### config.mk
export PLATFORM = asap7
export DESIGN_NAME = apb_master
export DESIGN_NICKNAME = d
export VERILOG_FILES = /design/src/rtl/apb_pkg.sv /design/src/rtl/apb_timeout_cnt.sv /design/src/rtl/apb_master.sv
export SDC_FILE = /design/constraint.sdc
export NUM_CORES = 1
export LEC_CHECK = 0
export ABC_AREA = 1
export BUFFER_PORTS_ARGS = -buffer_cell BUFx2_ASAP7_75t_R
export CORE_AREA = 1.5 1.5 15.6 15.8
export CORNER = TC
export DETAILED_ROUTE_END_ITERATION = 16
export DIE_AREA = 0 0 17.1 17.3
export PLACE_DENSITY = 0.63
export SLEW_MARGIN = 20
export SYNTH_ARGS = -nofsm -noshare
export SYNTH_HDL_FRONTEND = slang
export SYNTH_SLANG_ARGS = --single-unit
### constraint.sdc
# times in ps, capacitances in fF
create_clock -name pclk -period 264 [get_ports pclk]
set_input_delay 13.2 -clock pclk [delete_from_list [all_inputs] [get_ports pclk]]
set_output_delay 13.2 -clock pclk [all_outputs]
set_load 5 [all_outputs]
### src/rtl/apb_pkg.sv
// Shared definitions for the APB requester and the register-slave map it drives.
//   state_t   : requester FSM states
//   ADDR_*    : register addresses of the arithmetic slave (op / A / B)
//   OP_*      : op register encodings
//   cnt_width : bit width needed by the ACCESS wait-state counter
package apb_pkg;

    typedef enum logic [1:0] {
        IDLE   = 2'd0,
        SETUP  = 2'd1,
        ACCESS = 2'd2
    } state_t;

    localparam logic [1:0] ADDR_OP = 2'b00;
    localparam logic [1:0] ADDR_A  = 2'b01;
    localparam logic [1:0] ADDR_B  = 2'b10;

    localparam logic [31:0] OP_SUM = 32'd0;
    localparam logic [31:0] OP_SUB = 32'd1;

    // The counter only has to reach TIMEOUT-1, so clog2(TIMEOUT) bits suffice.
    function automatic int unsigned cnt_width(input int unsigned timeout);
        int unsigned w;
        w = (timeout < 2) ? 1 : $clog2(timeout);
        return w;
    endfunction

endpackage

### src/rtl/apb_timeout_cnt.sv
// ACCESS wait-state counter for the APB requester.
// Ports:
//   pclk    in  clock
//   preset  in  asynchronous active-low reset
//   clear   in  reset count to 0 (takes priority over enable)
//   enable  in  one more ACCESS cycle with pready low
//   expire  out high on the edge where this wait cycle is the TIMEOUT-th one
// TIMEOUT = 0 disables expiry entirely.
module apb_timeout_cnt
    import apb_pkg::*;
#(
    parameter int unsigned TIMEOUT = 16
) (
    input  logic pclk,
    input  logic preset,
    input  logic clear,
    input  logic enable,
    output logic expire
);

    localparam int unsigned CNT_W = cnt_width(TIMEOUT);
    localparam logic [CNT_W-1:0] LAST = CNT_W'((TIMEOUT == 0) ? 0 : TIMEOUT - 1);

    logic [CNT_W-1:0] cnt_q, cnt_d;

    always_comb begin
        cnt_d = cnt_q;
        if (clear) begin
            cnt_d = '0;
        end else if (enable) begin
            cnt_d = cnt_q + CNT_W'(1);
        end
    end

    always_ff @(posedge pclk or negedge preset) begin
        if (!preset) begin
            cnt_q <= '0;
        end else begin
            cnt_q <= cnt_d;
        end
    end

    // cnt_q holds the number of earlier low-pready ACCESS edges, so matching
    // LAST means this edge is the TIMEOUT-th one.
    assign expire = (TIMEOUT != 0) && enable && (cnt_q == LAST);

endmodule

### src/rtl/apb_master.sv
// APB requester: turns single-beat valid/ready commands into APB SETUP/ACCESS
// transfers and returns a one-cycle response strobe.
// Ports:
//   pclk, preset            clock, asynchronous active-low reset
//   cmd_valid / cmd_ready   command handshake (ready only in IDLE)
//   cmd_write/addr/wdata    command payload
//   rsp_valid               one-cycle completion strobe
//   rsp_rdata               read data (0 for writes and timeouts)
//   rsp_timeout             transfer aborted because pready never came
//   psel/penable/pwrite/paddr/pwdata  registered APB request
//   prdata/pready           APB completer response
module apb_master
    import apb_pkg::*;
#(
    parameter int unsigned ADDR_W  = 2,
    parameter int unsigned DATA_W  = 32,
    parameter int unsigned TIMEOUT = 16
) (
    input  logic              pclk,
    input  logic              preset,
    input  logic              cmd_valid,
    output logic              cmd_ready,
    input  logic              cmd_write,
    input  logic [ADDR_W-1:0] cmd_addr,
    input  logic [DATA_W-1:0] cmd_wdata,
    output logic              rsp_valid,
    output logic [DATA_W-1:0] rsp_rdata,
    output logic              rsp_timeout,
    output logic              psel,
    output logic              penable,
    output logic              pwrite,
    output logic [ADDR_W-1:0] paddr,
    output logic [DATA_W-1:0] pwdata,
    input  logic [DATA_W-1:0] prdata,
    input  logic              pready
);

    state_t              state_q, state_d;
    logic                psel_q, psel_d;
    logic                penable_q, penable_d;
    logic                pwrite_q, pwrite_d;
    logic [ADDR_W-1:0]   paddr_q, paddr_d;
    logic [DATA_W-1:0]   pwdata_q, pwdata_d;
    logic                rsp_valid_q, rsp_valid_d;
    logic                rsp_timeout_q, rsp_timeout_d;
    logic [DATA_W-1:0]   rsp_rdata_q, rsp_rdata_d;

    logic cnt_clear;
    logic cnt_enable;
    logic cnt_expire;

    assign cnt_clear  = (state_q == SETUP);
    assign cnt_enable = (state_q == ACCESS) && !pready;

    apb_timeout_cnt #(
        .TIMEOUT (TIMEOUT)
    ) u_timeout_cnt (
        .pclk   (pclk),
        .preset (preset),
        .clear  (cnt_clear),
        .enable (cnt_enable),
        .expire (cnt_expire)
    );

    always_comb begin
        state_d       = state_q;
        psel_d        = psel_q;
        penable_d     = penable_q;
        pwrite_d      = pwrite_q;
        paddr_d       = paddr_q;
        pwdata_d      = pwdata_q;
        rsp_valid_d   = 1'b0;
        rsp_timeout_d = rsp_timeout_q;
        rsp_rdata_d   = rsp_rdata_q;

        unique case (state_q)
            IDLE: begin
                psel_d    = 1'b0;
                penable_d = 1'b0;
                if (cmd_valid) begin
                    pwrite_d  = cmd_write;
                    paddr_d   = cmd_addr;
                    pwdata_d  = cmd_write ? cmd_wdata : '0;
                    psel_d    = 1'b1;
                    penable_d = 1'b0;
                    state_d   = SETUP;
                end
            end
            SETUP: begin
                // pready is not looked at until the ACCESS phase.
                penable_d = 1'b1;
                state_d   = ACCESS;
            end
            ACCESS: begin
                // pready takes priority over expiry on the same edge.
                if (pready) begin
                    psel_d        = 1'b0;
                    penable_d     = 1'b0;
                    rsp_valid_d   = 1'b1;
                    rsp_timeout_d = 1'b0;
                    rsp_rdata_d   = pwrite_q ? '0 : prdata;
                    state_d       = IDLE;
                end else if (cnt_expire) begin
                    psel_d        = 1'b0;
                    penable_d     = 1'b0;
                    rsp_valid_d   = 1'b1;
                    rsp_timeout_d = 1'b1;
                    rsp_rdata_d   = '0;
                    state_d       = IDLE;
                end
            end
            default: begin
                psel_d    = 1'b0;
                penable_d = 1'b0;
                state_d   = IDLE;
            end
        endcase
    end

    always_ff @(posedge pclk or negedge preset) begin
        if (!preset) begin
            state_q       <= IDLE;
            psel_q        <= 1'b0;
            penable_q     <= 1'b0;
            pwrite_q      <= 1'b0;
            paddr_q       <= '0;
            pwdata_q      <= '0;
            rsp_valid_q   <= 1'b0;
            rsp_timeout_q <= 1'b0;
            rsp_rdata_q   <= '0;
        end else begin
            state_q       <= state_d;
            psel_q        <= psel_d;
            penable_q     <= penable_d;
            pwrite_q      <= pwrite_d;
            paddr_q       <= paddr_d;
            pwdata_q      <= pwdata_d;
            rsp_valid_q   <= rsp_valid_d;
            rsp_timeout_q <= rsp_timeout_d;
            rsp_rdata_q   <= rsp_rdata_d;
        end
    end

    assign cmd_ready   = (state_q == IDLE);
    assign psel        = psel_q;
    assign penable     = penable_q;
    assign pwrite      = pwrite_q;
    assign paddr       = paddr_q;
    assign pwdata      = pwdata_q;
    assign rsp_valid   = rsp_valid_q;
    assign rsp_timeout = rsp_timeout_q;
    assign rsp_rdata   = rsp_rdata_q;

endmodule

# Word level (Yosys, flattened, before mapping)
# Index checks and enable logic that the tools add are counted.
# W data, S select, Z words.
totals:
  out_inout_bits: 72
  ff_bits: 77
  input_bits: 71
  elab_cells: 47
classes:
  bitwise_logic: 1
  reduce_logical: 10
  n_eq_ne: 5
  mux: 20
  n_addsub: 1
op_table:
  columns: ["cell", "count"]
  rows:
  - ["$mux W32", 4]
  - ["$mux W1", 8]
  - ["$mux W4", 2]
  - ["$reduce_and A2 Y1", 4]
  - ["$mux W2", 3]
  - ["$pmux W2 S3", 1]
  - ["$add A4 B1 Y4 const B", 1]
  - ["$eq A4 B4 Y1 const B", 1]
  - ["$reduce_bool A2 Y1", 2]
  - ["$ne A3 B3 Y1 const B", 1]
  - ["$pmux W1 S3", 1]
  - ["$eq A2 B1 Y1 const B", 1]
  - ["$eq A2 B2 Y1 const B", 1]
  - ["$logic_and A1 B1 Y1", 2]
  - ["$logic_not A2 Y1", 1]
  - ["$ne A2 B2 Y1 const B", 1]
  - ["$pmux W1 S2", 1]
  - ["$logic_not A1 Y1", 1]
  - ["$not A1 Y1", 1]

# Logic depth before layout (Yosys ltp)
# Gate-level depths: netlist (run 1).
logic_depth:
  depth_word: 6
  depth_mapped: 5
  ltp_nobuf: 5

# Hierarchy
# From an unflattened synthesis (run 1), not the netlist that was laid out.
hier_totals:
  hier_cells: 453
  area_unflattened_um2: 62.227
modules_own_cells:
  columns: ["module", "seq_area_each_um2", "area_per_inst_um2", "n_inst", "cells_per_inst"]
  rows:
  - ["apb_master", 27.673, 58.466, 1, 427]
  - ["apb_timeout_cnt", 1.516, 3.762, 1, 26]

# Worst setup path before layout (run 1)
# No wires, ideal clock.
synth_timing:
  kind: "reg-to-reg"
  start: "register u_timeout_cnt.cnt_q[0]"
  end: "register rsp_rdata_q[22], in the netlist rsp_rdata[22]"
  synth_period_minus_slack_ps: 225.8
  path_stages_with_launch: 6
  setup_slack_ps: 38.2
  path_buffers: 1
  required_ps: 240.6
  arrival_time_ps: 202.4
  setup_time_ps: 23.4
  cell_sequence: "DFFASRHQNx1 > NOR2x2 > AOI21x1 > BUFx6f > OAI21x1 > OAI21x1"
synth_between:
  elab_chain_cells: 4
synth_rtl:
  columns: ["element", "line", "source"]
  rows:
  - ["from (decl)", "apb_timeout_cnt.sv:24", "logic [CNT_W-1:0] cnt_q, cnt_d;"]
  - ["from (signal assigned)", "apb_timeout_cnt.sv:39", "cnt_q <= cnt_d;"]
  - ["$eq A4 B4 Y1", "apb_timeout_cnt.sv:45", "assign expire = (TIMEOUT != 0) && enable && (cnt_q == LAST);"]
  - ["$logic_and A1 B1 Y1", "apb_timeout_cnt.sv:45", null]
  - ["$reduce_bool A2 Y1 (no source line)", null, null]
  - ["$reduce_and A2 Y1 (no source line)", null, null]
  - ["to (signal assigned)", "apb_master.sv:140", "rsp_rdata_q <= rsp_rdata_d;"]
  - ["to (decl)", "apb_master.sv:46", "logic [DATA_W-1:0] rsp_rdata_q, rsp_rdata_d;"]
# No other way between the ends.
# A chain may end at the register's enable or synchronous reset.

# Worst setup path in the final report (run 1)
layout_timing:
  start: "register state_q[0]"
  end: "register paddr_q[1], in the netlist paddr[1]"
layout_between:
  elab_chain_cells: 2
layout_rtl:
  columns: ["element", "line", "source"]
  rows:
  - ["from (decl)", "apb_master.sv:38", "state_t state_q, state_d;"]
  - ["from (signal assigned)", "apb_master.sv:132", "state_q <= state_d;"]
  - ["$logic_not A2 Y1", "apb_master.sv:76", "unique case (state_q)"]
  - ["$reduce_and A2 Y1 (no source line)", null, null]
  - ["to (signal assigned)", "apb_master.sv:136", "paddr_q <= paddr_d;"]
  - ["to (decl)", "apb_master.sv:42", "logic [ADDR_W-1:0] paddr_q, paddr_d;"]
# No other way between the ends.

==> Implementation_results.wiki, run 1 <==
{| class="wikitable"
! Metric !! Value
|-
| Kind of path behind the tightest hold check || in2reg
|-
| Slowest cell on the critical path || DFFASRHQNx1
|-
| Worst Max-Slew Pin Slew || 106 ps
|-
| Switching power as a share of total power || 47.7%
|-
| Worst path top cell family by delay || flip-flops
|-
| Final Routed Wirelength || 1.49 mm
|-
| Die boundary width || 17.1 um
|-
| Final sum of negative setup slack || 0 ps
|-
| Largest net degree at the start of global routing || 40
|-
| Number of inserted filler cells in the final layout || 977
|-
| Setup violation total in the final timing report || 0
|-
| Routed wire length on M3 || 700 um
|-
| Post-synthesis share of cell area spent on and, or, nand and nor gates || 8.65%
|-
| Synthesized-area fraction occupied by ao, oa, aoi and oai cells || 23.8%
|-
| Post-route standard cell area excluding fillers || 88.2 um^2
|-
| Residual DRC || 0
|-
| CTS buffer count || 9
|-
| Run status || completed
|-
| Leakage power || 61.9 nW
|-
| Number of maximum-capacitance violations || 0
|-
| Most common cell after layout, fill and taps aside || BUFx2
|-
| Detailed router's first-iteration violation count || 68
|-
| Skew-Pair Late Insertion Delay || 64 ps
|-
| Routed wirelength normalized by instance count || 1.62 um
|-
| Initial core utilization || 29.4%
|-
| Via count of the routed design || 4,989
|-
| Area growth from synthesis to final layout || 52.1%
|-
| Sink count of the clock tree || 77
|-
| Highest-count cells in the layout ignoring fill and taps || 319 x BUFx2, 113 x INVx1, 77 x DFFASRHQNx1, 77 x TIEHIx1, 74 x OAI21x1
|-
| Post-route M2 wirelength || 548 um
|-
| Wire length of the first global-routing pass || 2.36 mm
|-
| Clock tree skew after final layout || 4.55 ps
|-
| Netlist Area Pre-Place || 58.0 um^2
|-
| Unrepaired setup endpoints after global routing || false
|-
| Synth Instances || 412
|-
| Number of storage elements in the synthesis netlist || 77
|-
| Top fanout value on the critical path || 39
|-
| Crit-path cells || AND3x1 > BUFx6f > NOR2x1 > AO21x1 > BUFx2
|-
| Number of cells after detailed placement || 725
|-
| Launching element type of the critical path || register
|-
| CP max stage delay || 81 ps
|-
| Worst hold slack across all endpoints || 7.29 ps
|-
| Finished Core Util || 44.7%
|-
| Post-synthesis share of cell area spent on xor and xnor gates || 0.553%
|-
| Global-route total usage across every layer || 6.10%
|-
| Endpoints failing hold || 0
|-
| DIE AREA || 296 um^2
|-
| Die Ht || 17.3 um
|-
| Placed cell area || 73.5 um^2
|-
| Number of primary I/O pins || 143
|-
| Power density over the cells || 20,100 nW/um^2
|-
| Number of placement rows || 52
|-
| Antenna violation net count after detailed routing || 0
|-
| Critical Path Sink Type || register
|-
| Number of vias per cell || 5.44
|-
| Highest clock rate || 3940 MHz
|-
| Max-slew violation count || 0
|-
| Clock network fraction of total power || 12.7%
|-
| Clock-pin slew reported for the worst setup and hold paths after clock tree synthesis || 26 ps
|-
| Wire length on M4 || 191 um
|-
| Max_slew headroom || 66.8%
|-
| Synthesis warning total || 1
|-
| Gate power share || 54.3%
|-
| CORE AREA || 197 um^2
|-
| TritonCTS clock tree || built
|-
| Worst vdd ir || 5.43 mV
|-
| Clock Path Buffers || 2
|-
| Sw Pwr || 0.846 mW
|-
| Layout net count || 880
|-
| Weighted congestion at the end of routability-driven global placement || 0.519
|-
| Slack of the worst reg-to-reg path || 10 ps
|-
| Minimum period implied by the final worst setup slack || 254 ps
|-
| Number of detailed-routing iterations run before antenna repair || 4
|-
| Port bufs || 142
|-
| Maximum level of the CTS H-tree || 3
|-
| Detailed placement HPWL || 1.00 mm
|-
| Type of the worst setup path || reg2reg
|-
| Buf/Inv on CP || 2
|-
| Period utilization || 96.2%
|-
| Fraction of the yosys area taken by sequential cells || 50.4%
|-
| Distinct cell type count after synthesis || 22
|-
| WP data arrival || 317 ps
|-
| Number of global-route vias before repair || 4,698
|-
| Dominant combinational cell family by area after synthesis || compound AO/OA/AOI/OAI gates
|-
| Diodes inserted || 0
|-
| Total grt overflow || 0
|-
| Required time at the endpoint of the critical path || 327 ps
|-
| Internal portion of total power || 0.927 mW
|-
| Share of final-layout standard cells stronger than drive strength 1 || 47.7%
|-
| Clock Root Buffer || BUFx4
|-
| Flop pwr share || 33.0%
|-
| Synth Area per Inst || 0.141 um^2
|-
| Share of synthesized cell area in full adder, half adder and majority cells || 0%
|-
| Count of non-filler cells in the finished layout || 917
|}
[stage by stage]
stage | setup WS [ps] | power, mW
after floorplan | 38.2 | 1.28
after global placement | 27.9 | 1.50
after detailed placement | 28.4 | 1.51
after CTS | 10.3 | 1.78
after global routing | 0.891 | 1.85
final | 10.1 | 1.77
[final timing paths]
path | start | end | cells past startpoint
worst max-delay path | state_q[0]$_DFFE_PN0P_ | paddr[1]$_DFFE_PN0P_ | 5
min in group asynchronous | preset | pwdata[0]$_DFFE_PN0P_ | 5
worst min-delay path | cmd_write | pwrite$_DFFE_PN0P_ | 4
max in group asynchronous | preset | rsp_rdata[15]$_DFFE_PN0P_ | 5
worst min register to register | rsp_timeout$_DFFE_PN0P_ | rsp_timeout$_DFFE_PN0P_ | 1
worst max register to register | state_q[0]$_DFFE_PN0P_ | paddr[1]$_DFFE_PN0P_ | 5
[layout make-up]
cell class	count	area, um^2	area share (%)
Tap cell	104	3.03	3.44
Multi-Input combinational cell	167	19.2	21.7
Tie cell	77	3.37	3.82
Clock inverter	4	0.379	0.430
Timing Repair Buffer	333	25.0	28.3
Clock buffer	11	1.30	1.47
Sequential cell	77	29.2	33.1
Inverter	144	6.75	7.66
[flip-flops by register name, summed over array words and instances (netlist names)]
signal and flops:
pwdata 32, rsp_rdata 32, u_timeout_cnt.cnt_q 4, paddr 2, state_q 2, penable 1
psel 1, pwrite 1, rsp_timeout 1, rsp_valid 1
[cell usage after synthesis (all sizes together)]
library cell	number	area share, %
AND3	1	0.15
OAI22	32	8.0
AOI21	3	0.60
NOR2	8	1.4
BUF	23	4.9
OAI21	74	15
AND2	3	0.55
TIEHI	1	0.075
AO21	2	0.30
INV	144	12
XOR2	2	0.55
OR3	32	4.8
NAND2	10	1.7
DFFASRHQN	77	50
[power by group through the flow]
stage | logic [mW] | clock network [mW] | registers [mW]
2_1_floorplan | 0.701 | 0 | 0.583
3_3_place_gp | 0.909 | 0 | 0.594
3_5_place_dp | 0.912 | 0 | 0.593
4_1_cts | 0.962 | 0.231 | 0.585
5_1_grt | 1.01 | 0.241 | 0.594
6_report | 0.963 | 0.226 | 0.585
[worst register-to-register path: cells and delay by family (launching register included)]
family          cells  stage delay (ps)
simple gates        2               86
flops               1               81
buf+inv             2               62
compound gates      1               24
[cells by family after synthesis]
logic type | Yosys count
other | 1
AO/OA/AOI/OAI | 111
XOR/XNOR | 2
AND/OR/NAND/NOR | 54
buffers and inverters | 167
flip-flops | 77
[metal layers]
metal / share of wire [%] / global-route usage (%) / up-vias
M4: 13 / 3.88 / 55
M7: 0 / 0 / -
M6: 0 / 0 / 0
M3: 47 / 11.9 / 332
M5: 3.2 / 1.50 / 0
M1: - / - / 1963
M2: 37 / 12.6 / 2639
[timing repair]
action	4_1_cts	5_1_grt
setup buffers	0	0
hold endpoints to repair	89	16
hold buffers	149	28
endpoints found under the setup margin	0	1
resized for setup	0	1
Power figures use the tool's default switching activity.
==> inputs of run 2 (changes only) <==
==> constraint.sdc (replaced) <==
# times in ps, capacitances in fF
create_clock -name pclk -period 251 [get_ports pclk]
set_input_delay 12.55 -clock pclk [delete_from_list [all_inputs] [get_ports pclk]]
set_output_delay 12.55 -clock pclk [all_outputs]
set_load 5 [all_outputs]
==> run 2 against run 1 <==
Compared with the run above: sequential share of layout area is 0.15 points lower; die area unchanged; sequential cell count stayed put; non-clock buffer count is 1 higher; clock power is 15% higher; register-to-register slack is essentially flat; setup slack better by 0.41 ps; hold slack worse by 3.9 ps; design area is 0.46% higher; routed wire length grew 0.81%; via count up 0.42%; global-route usage increased by 0.050 points; critical endpoint is now paddr[0]$_DFFE_PN0P_.
==> Implementation_results.wiki, run 2 (synthesized netlist as in run 1, its figures left out) <==
{| class="wikitable"
! Metric !! Value
|-
| Number of inserted filler cells in the final layout || 1,003
|-
| Required time at the endpoint of the critical path || 313 ps
|-
| WHS Path Cells || 4
|-
| Detailed router's first-iteration violation count || 67
|-
| Global routing's busiest layer || M2
|-
| Gate power share || 54.0%
|-
| Port bufs || 142
|-
| Sink count of the clock tree || 77
|-
| PnR Total Power || 1.91 mW
|-
| Highest-count cells in the layout ignoring fill and taps || 318 x BUFx2, 113 x INVx1, 77 x DFFASRHQNx1, 77 x TIEHIx1, 74 x OAI21x1
|-
| Top fanout value on the critical path || 14
|-
| Launching element type of the critical path || register
|-
| Share of final-layout standard cells stronger than drive strength 1 || 47.9%
|-
| Clock Path Buffers || 2
|-
| Number of placement rows || 52
|-
| Area growth from synthesis to final layout || 52.8%
|-
| Most common cell after layout, fill and taps aside || BUFx2
|-
| Sw Pwr || 0.888 mW
|-
| GRT M2 Usage || 13.2%
|-
| Die Ht || 17.3 um
|-
| Flop pwr share || 32.3%
|-
| Highest clock rate || 4160 MHz
|-
| Post-route standard cell area excluding fillers || 88.6 um^2
|-
| Worst Max-Slew Pin Slew || 237 ps
|-
| Max-slew violation count || 0
|-
| Number of vias per cell || 5.45
|-
| DIE AREA || 296 um^2
|-
| Clock network fraction of total power || 13.7%
|-
| Wire length of the first global-routing pass || 2.39 mm
|-
| Layout net count || 881
|-
| Residual DRC || 0
|-
| Setup violation total in the final timing report || 0
|-
| Unrepaired setup endpoints after global routing || false
|-
| Number of detailed-routing iterations run before antenna repair || 3
|-
| Period utilization || 95.8%
|-
| Endpoints failing hold || 0
|-
| Depth of the worst register-to-register path || 5
|-
| Max_slew headroom || 25.9%
|-
| CORE AREA || 197 um^2
|-
| Die boundary width || 17.1 um
|-
| CTS buffer count || 9
|-
| Clock tree skew after final layout || 4.03 ps
|-
| Placed cell area || 73.8 um^2
|-
| Clock-pin slew reported for the worst setup and hold paths after clock tree synthesis || 23 ps
|-
| Type of the worst setup path || reg2reg
|-
| Total grt overflow || 0
|-
| Kind of path behind the tightest hold check || in2reg
|-
| Final Routed Wirelength || 1.50 mm
|-
| Global-route total usage across every layer || 6.15%
|-
| Number of primary I/O pins || 143
|-
| Switching power as a share of total power || 46.6%
|-
| Final sum of negative setup slack || 0 ps
|-
| Run status || completed
|-
| Diodes inserted || 0
|-
| Power density over the cells || 21,500 nW/um^2
|-
| Maximum level of the CTS H-tree || 3
|-
| Number of cells after detailed placement || 728
|-
| Skew-Pair Late Insertion Delay || 64 ps
|-
| Number of global-route vias before repair || 4,767
|-
| Antenna violation net count after detailed routing || 0
|-
| M3 Resource Use GR || 11.7%
|-
| Routed wirelength normalized by instance count || 1.63 um
|-
| Leakage power || 62.6 nW
|-
| Minimum period implied by the final worst setup slack || 240 ps
|-
| Detailed placement HPWL || 1.00 mm
|-
| Critical Path Sink Type || register
|-
| Routing usage on M4 || 3.92%
|-
| Via count of the routed design || 5,010
|-
| Number of maximum-capacitance violations || 0
|-
| Worst vdd ir || 5.48 mV
|-
| WP data arrival || 302 ps
|-
| Internal portion of total power || 1.02 mW
|-
| Initial core utilization || 29.4%
|-
| Count of non-filler cells in the finished layout || 919
|-
| Weighted congestion at the end of routability-driven global placement || 0.528
|-
| Clock Root Buffer || BUFx4
|-
| Largest net degree at the start of global routing || 78
|-
| TritonCTS clock tree || built
|}
-- run 2: changes by cell type in the layout (fill, tap and decap cells not counted) --
cell,before,now
BUFx2,319,318
INVx3,1,0
INVx4,1,0
BUFx3,5,9
BUFx10,1,3
INVx6,1,0
-- run 2: path summary, 6_finish.rpt --
check                                              from                            endpoint  slack [ps]
worst max-delay path             state_q[0]$_DFFE_PN0P_                paddr[0]$_DFFE_PN0P_          11
worst min-delay path                             pready  u_timeout_cnt.cnt_q[0]$_DFFE_PN0P_           3
worst max register to register   state_q[0]$_DFFE_PN0P_                paddr[0]$_DFFE_PN0P_          11
worst min register to register  rsp_timeout$_DFFE_PN0P_             rsp_timeout$_DFFE_PN0P_          56
max in group asynchronous                        preset                 rsp_valid$_DFF_PN0_         158
min in group asynchronous                        preset              pwdata[24]$_DFFE_PN0P_           7
-- run 2: through the flow --
step                      utilization, %  setup WS [ps]  hold slack, ps
final                               44.9           10.5            3.41
after detailed placement            37.4           23.0            33.4
after global routing                44.9           2.11            3.45
after global placement              37.4           23.8            33.3
after floorplan                        -           25.2           -8.61
after CTS                           44.0           4.56           -23.4
-- run 2: layout make-up --
cell class	instances	area, um^2	share of cell area, %
flip-flops and latches	77	29.2	33.0
repair buffers	334	25.1	28.4
multi-input cells	167	19.2	21.6
inverters	144	6.75	7.62
tie cells	77	3.37	3.80
well taps	104	3.03	3.42
clock buffers	15	1.85	2.09
clock inverters	1	0.102	0.115
-- run 2: what timing repair did --
action                                  in CTS  in global routing
resized for setup                            1                  0
endpoints found under the setup margin       1                  1
setup buffers                                0                  1
pin swaps                                    0                  0
hold buffers                               151                 23
endpoints found under the hold margin      144                 27
-- run 2: critical path, stage by stage, from the launching register on --
cell	delay [ps]
DFFASRHQNx1	80
AND3x1	49
BUFx3	47
NOR2x1	18
AO21x1	24
BUFx2	19
-- run 2: power groups by stage --
| stage | clock [mW] | sequential (mW) | combinational, mW |
|---|---|---|---|
| finish | 0.261 | 0.616 | 1.03 |
| global route | 0.279 | 0.623 | 1.08 |
| CTS | 0.269 | 0.615 | 1.02 |
| detailed placement | 0 | 0.622 | 0.973 |
| global placement | 0 | 0.624 | 0.968 |
| floorplan | 0 | 0.613 | 0.737 |
-- run 2: metal layers --
metal | part of all wire (%) | up-vias | wire, um
M4 | 13 | 58 | 191
M5 | 3.3 | 0 | 49
M2 | 37 | 2667 | 556
M6 | 0 | 0 | 0
M3 | 47 | 319 | 702
M7 | 0 | - | 0
M1 | - | 1966 | -
==> inputs of run 3 (changes only) <==
--- a/config.mk
+++ b/config.mk
@@ -5,13 +5,12 @@
 export SDC_FILE = /design/constraint.sdc
 export NUM_CORES = 1
 export LEC_CHECK = 0
-export ABC_AREA = 1
 export BUFFER_PORTS_ARGS = -buffer_cell BUFx2_ASAP7_75t_R
-export CORE_AREA = 1.5 1.5 15.6 15.8
+export CORE_AREA = 1.5 1.5 14.4 14.6
 export CORNER = TC
 export DETAILED_ROUTE_END_ITERATION = 16
-export DIE_AREA = 0 0 17.1 17.3
-export PLACE_DENSITY = 0.63
+export DIE_AREA = 0 0 15.9 16.1
+export PLACE_DENSITY = 0.65
 export SLEW_MARGIN = 20
 export SYNTH_ARGS = -nofsm -noshare
 export SYNTH_HDL_FRONTEND = slang
==> run 3 against run 2 <==
Compared with the run above: total power grew 0.72%; cell count shrank 13%; count of clock-buffer cells in the layout grew 1; sequential share of layout area grew 4.1 points; register-to-register slack lost 8 ps; sequential power shrank 2%; highest routed layer unchanged.
==> Implementation_results.wiki, run 3 <==
{| class="wikitable"
! Metric !! Value
|-
| Run status || completed
|-
| Area share of the largest cell type after synthesis || 59.8%
|-
| Synthesis warning total || 1
|-
| Highest metal layer with signal wires || M5
|-
| Slowest cell on the critical path || DFFASRHQNx1
|-
| Power density over the cells || 24,400 nW/um^2
|-
| Top fanout value on the critical path || 33
|-
| Most common cell after layout, fill and taps aside || BUFx2
|-
| Diodes inserted || 0
|-
| Worst vdd ir || 4.62 mV
|-
| Clock tree skew after final layout || 3.77 ps
|-
| Largest net degree at the start of global routing || 78
|-
| Fraction of the yosys area taken by sequential cells || 59.8%
|-
| DIE AREA || 256 um^2
|-
| Sink count of the clock tree || 77
|-
| Detailed placement HPWL || 871 um
|-
| Max_slew headroom || 52.1%
|-
| Max-slew violation count || 0
|-
| Crit-path cells || OR4x1 > AND2x2 > OR2x6 > AO22x2 > BUFx2
|-
| Endpoints failing hold || 0
|-
| Post-route standard cell area excluding fillers || 78.7 um^2
|-
| Via count of the routed design || 4,387
|-
| Number of storage elements in the synthesis netlist || 77
|-
| Share of flip-flops with an asynchronous set or reset || 100%
|-
| Most frequently used cell type in the post-synthesis netlist || INVx1
|-
| Required time at the endpoint of the critical path || 308 ps
|-
| Critical Path Sink Type || register
|-
| Clock Path Buffers || 2
|-
| Number of primary I/O pins || 143
|-
| CTS buffer count || 9
|-
| WP data arrival || 305 ps
|-
| Skew-Pair Late Insertion Delay || 62 ps
|-
| Antenna violation net count after detailed routing || 0
|-
| Clock Root Buffer || BUFx4
|-
| Initial core utilization || 29.3%
|-
| CORE AREA || 167 um^2
|-
| Type of the worst setup path || reg2reg
|-
| CP max stage delay || 69 ps
|-
| Biggest area contributors in the synthesized netlist || DFFASRHQNx1 60%, AO22x2 9.0%, INVx1 7.1%
|-
| Largest area contributor in the netlist || DFFASRHQNx1
|-
| Post-route M2 wirelength || 490 um
|-
| Top cell types by occurrence after synthesis || 79 x INVx1, 77 x DFFASRHQNx1, 36 x AND3x1
|-
| Routed wire length on M3 || 582 um
|-
| Number of placement rows || 48
|-
| Reg-to-reg critical path endpoint || rsp_rdata[23]$_DFFE_PN0P_
|-
| PnR Total Power || 1.92 mW
|-
| Maximum level of the CTS H-tree || 3
|-
| Top flip-flop cell by instance count after synthesis || DFFASRHQNx1
|-
| Die Ht || 16.1 um
|-
| Synth Area per Inst || 0.159 um^2
|-
| Die boundary width || 15.9 um
|-
| Synth Instances || 308
|-
| Layout net count || 770
|-
| Wire length on M4 || 230 um
|-
| Unrepaired setup endpoints after global routing || false
|-
| Slack of the worst reg-to-reg path || 3 ps
|-
| FF-to-FF Start || u_timeout_cnt.cnt_q[3]$_DFFE_PN0P_
|-
| Final Routed Wirelength || 1.35 mm
|-
| Distinct cell type count after synthesis || 28
|-
| Placed cell area || 64.4 um^2
|-
| Depth of the worst register-to-register path || 5
|-
| Total grt overflow || 0
|-
| Number of global-route vias before repair || 4,029
|-
| Highest-count cells in the layout ignoring fill and taps || 313 x BUFx2, 79 x INVx1, 77 x DFFASRHQNx1, 77 x TIEHIx1, 36 x AND3x1
|-
| Worst Max-Slew Pin Slew || 153 ps
|-
| TritonCTS clock tree || built
|-
| Clock-pin slew reported for the worst setup and hold paths after clock tree synthesis || 22 ps
|-
| Residual DRC || 0
|-
| Number of detailed-routing iterations run before antenna repair || 4
|-
| Highest clock rate || 4030 MHz
|-
| Number of vias per cell || 5.48
|-
| Final sum of negative setup slack || 0 ps
|-
| Routed wirelength normalized by instance count || 1.69 um
|-
| Setup violation total in the final timing report || 0
|-
| Global-route total usage across every layer || 6.15%
|-
| Leakage power || 55.8 nW
|-
| Port bufs || 142
|-
| Number of maximum-capacitance violations || 0
|-
| Kind of path behind the tightest hold check || in2async
|-
| Minimum period implied by the final worst setup slack || 248 ps
|-
| Period utilization || 98.9%
|-
| Detailed router's first-iteration violation count || 70
|-
| Launching element type of the critical path || register
|-
| Wire length of the first global-routing pass || 2.02 mm
|-
| Area growth from synthesis to final layout || 61.1%
|-
| Share of final-layout standard cells stronger than drive strength 1 || 55.8%
|-
| Weighted congestion at the end of routability-driven global placement || 0.557
|-
| Netlist Area Pre-Place || 48.8 um^2
|}
-- run 3: cell types whose count changed after synthesis, sizes merged, moves of 3 or more --
cell	delta
AND2	+4
AND3	+35
AO21	+39
AO22	+32
AOI21	-3
BUF	-7
INV	-64
NAND2	-7
NOR2	-5
OAI21	-73
OAI22	-32
OR3	-32
-- run 3: metrics by stage --
stage          worst slack (ps)  utilization (%)  std cells  hold WS [ps]
2_1_floorplan              9.81                -        384         -8.61
3_3_place_gp               29.8             38.7        615          35.7
3_5_place_dp               28.3             38.7        615          35.7
4_1_cts                    8.28             45.4        758         -21.6
5_1_grt                   0.486             47.2        800          5.64
6_report                   2.82             47.2        800          4.77
-- run 3: timing repair --
| item | in CTS | in global routing |
|---|---|---|
| setup buffers | 0 | 1 |
| setup endpoints to repair | 0 | 14 |
| hold buffers | 127 | 41 |
| resized for setup | 0 | 1 |
| endpoints found under the hold margin | 145 | 23 |
-- run 3: logic make-up after synthesis --
| group | count (synthesis) | synth area share, % |
|---|---|---|
| AO/OA/AOI/OAI | 79 | 18.7 |
| buffers and inverters | 96 | 11.0 |
| AND/OR/NAND/NOR | 55 | 10.4 |
| other | 1 | 0.0896 |
| flip-flops | 77 | 59.8 |
-- run 3: final cells by class --
cell class	count	area, um^2
Sequential cell	77	29.2
Timing Repair Buffer	320	23.7
Tie cell	77	3.37
Inverter	80	3.54
Fill cell	746	87.9
Clock buffer	16	1.84
Tap cell	96	2.80
Multi-Input combinational cell	134	14.2
-- run 3: worst max path at each step --
stage / cells past startpoint / endpoint / startpoint / slack [ps]
floorplan: 5 / rsp_rdata[10]$_DFFE_PN0P_ / state_q[1]$_DFFE_PN0P_ / 10
global placement: 4 / rsp_rdata[14]$_DFFE_PN0P_ / u_timeout_cnt.cnt_q[3]$_DFFE_PN0P_ / 30
detailed placement: 5 / pwdata[2]$_DFFE_PN0P_ / state_q[0]$_DFFE_PN0P_ / 28
CTS: 5 / rsp_rdata[3]$_DFFE_PN0P_ / u_timeout_cnt.cnt_q[3]$_DFFE_PN0P_ / 8
global route: 5 / rsp_rdata[24]$_DFFE_PN0P_ / u_timeout_cnt.cnt_q[3]$_DFFE_PN0P_ / 0.5
finish: 5 / rsp_rdata[23]$_DFFE_PN0P_ / u_timeout_cnt.cnt_q[3]$_DFFE_PN0P_ / 3
-- run 3: critical path, delay by kind of cell, from the launching register on --
family	cells	cell delay (ps)
DFF	1	69
buffers and inverters	1	18
AOI/OAI and AO/OA	1	35
and+or+nand+nor	3	110
-- run 3: report_power, final --
group / total (mW) / leakage, nW / switching [mW] / internal [mW]
combinational: 1.07 / 41.2 / 0.617 / 0.452
clock: 0.244 / 2.23 / 0.115 / 0.129
sequential: 0.606 / 12.3 / 0.0514 / 0.554
total: 1.92 / 55.8 / 0.783 / 1.14
-- run 3: layer usage --
metal	vias to the layer above	global-route usage [%]
M7	-	0
M4	52	4.25
M5	0	2.04
M3	332	10.4
M2	2305	13.9
M1	1698	-
M6	0	0
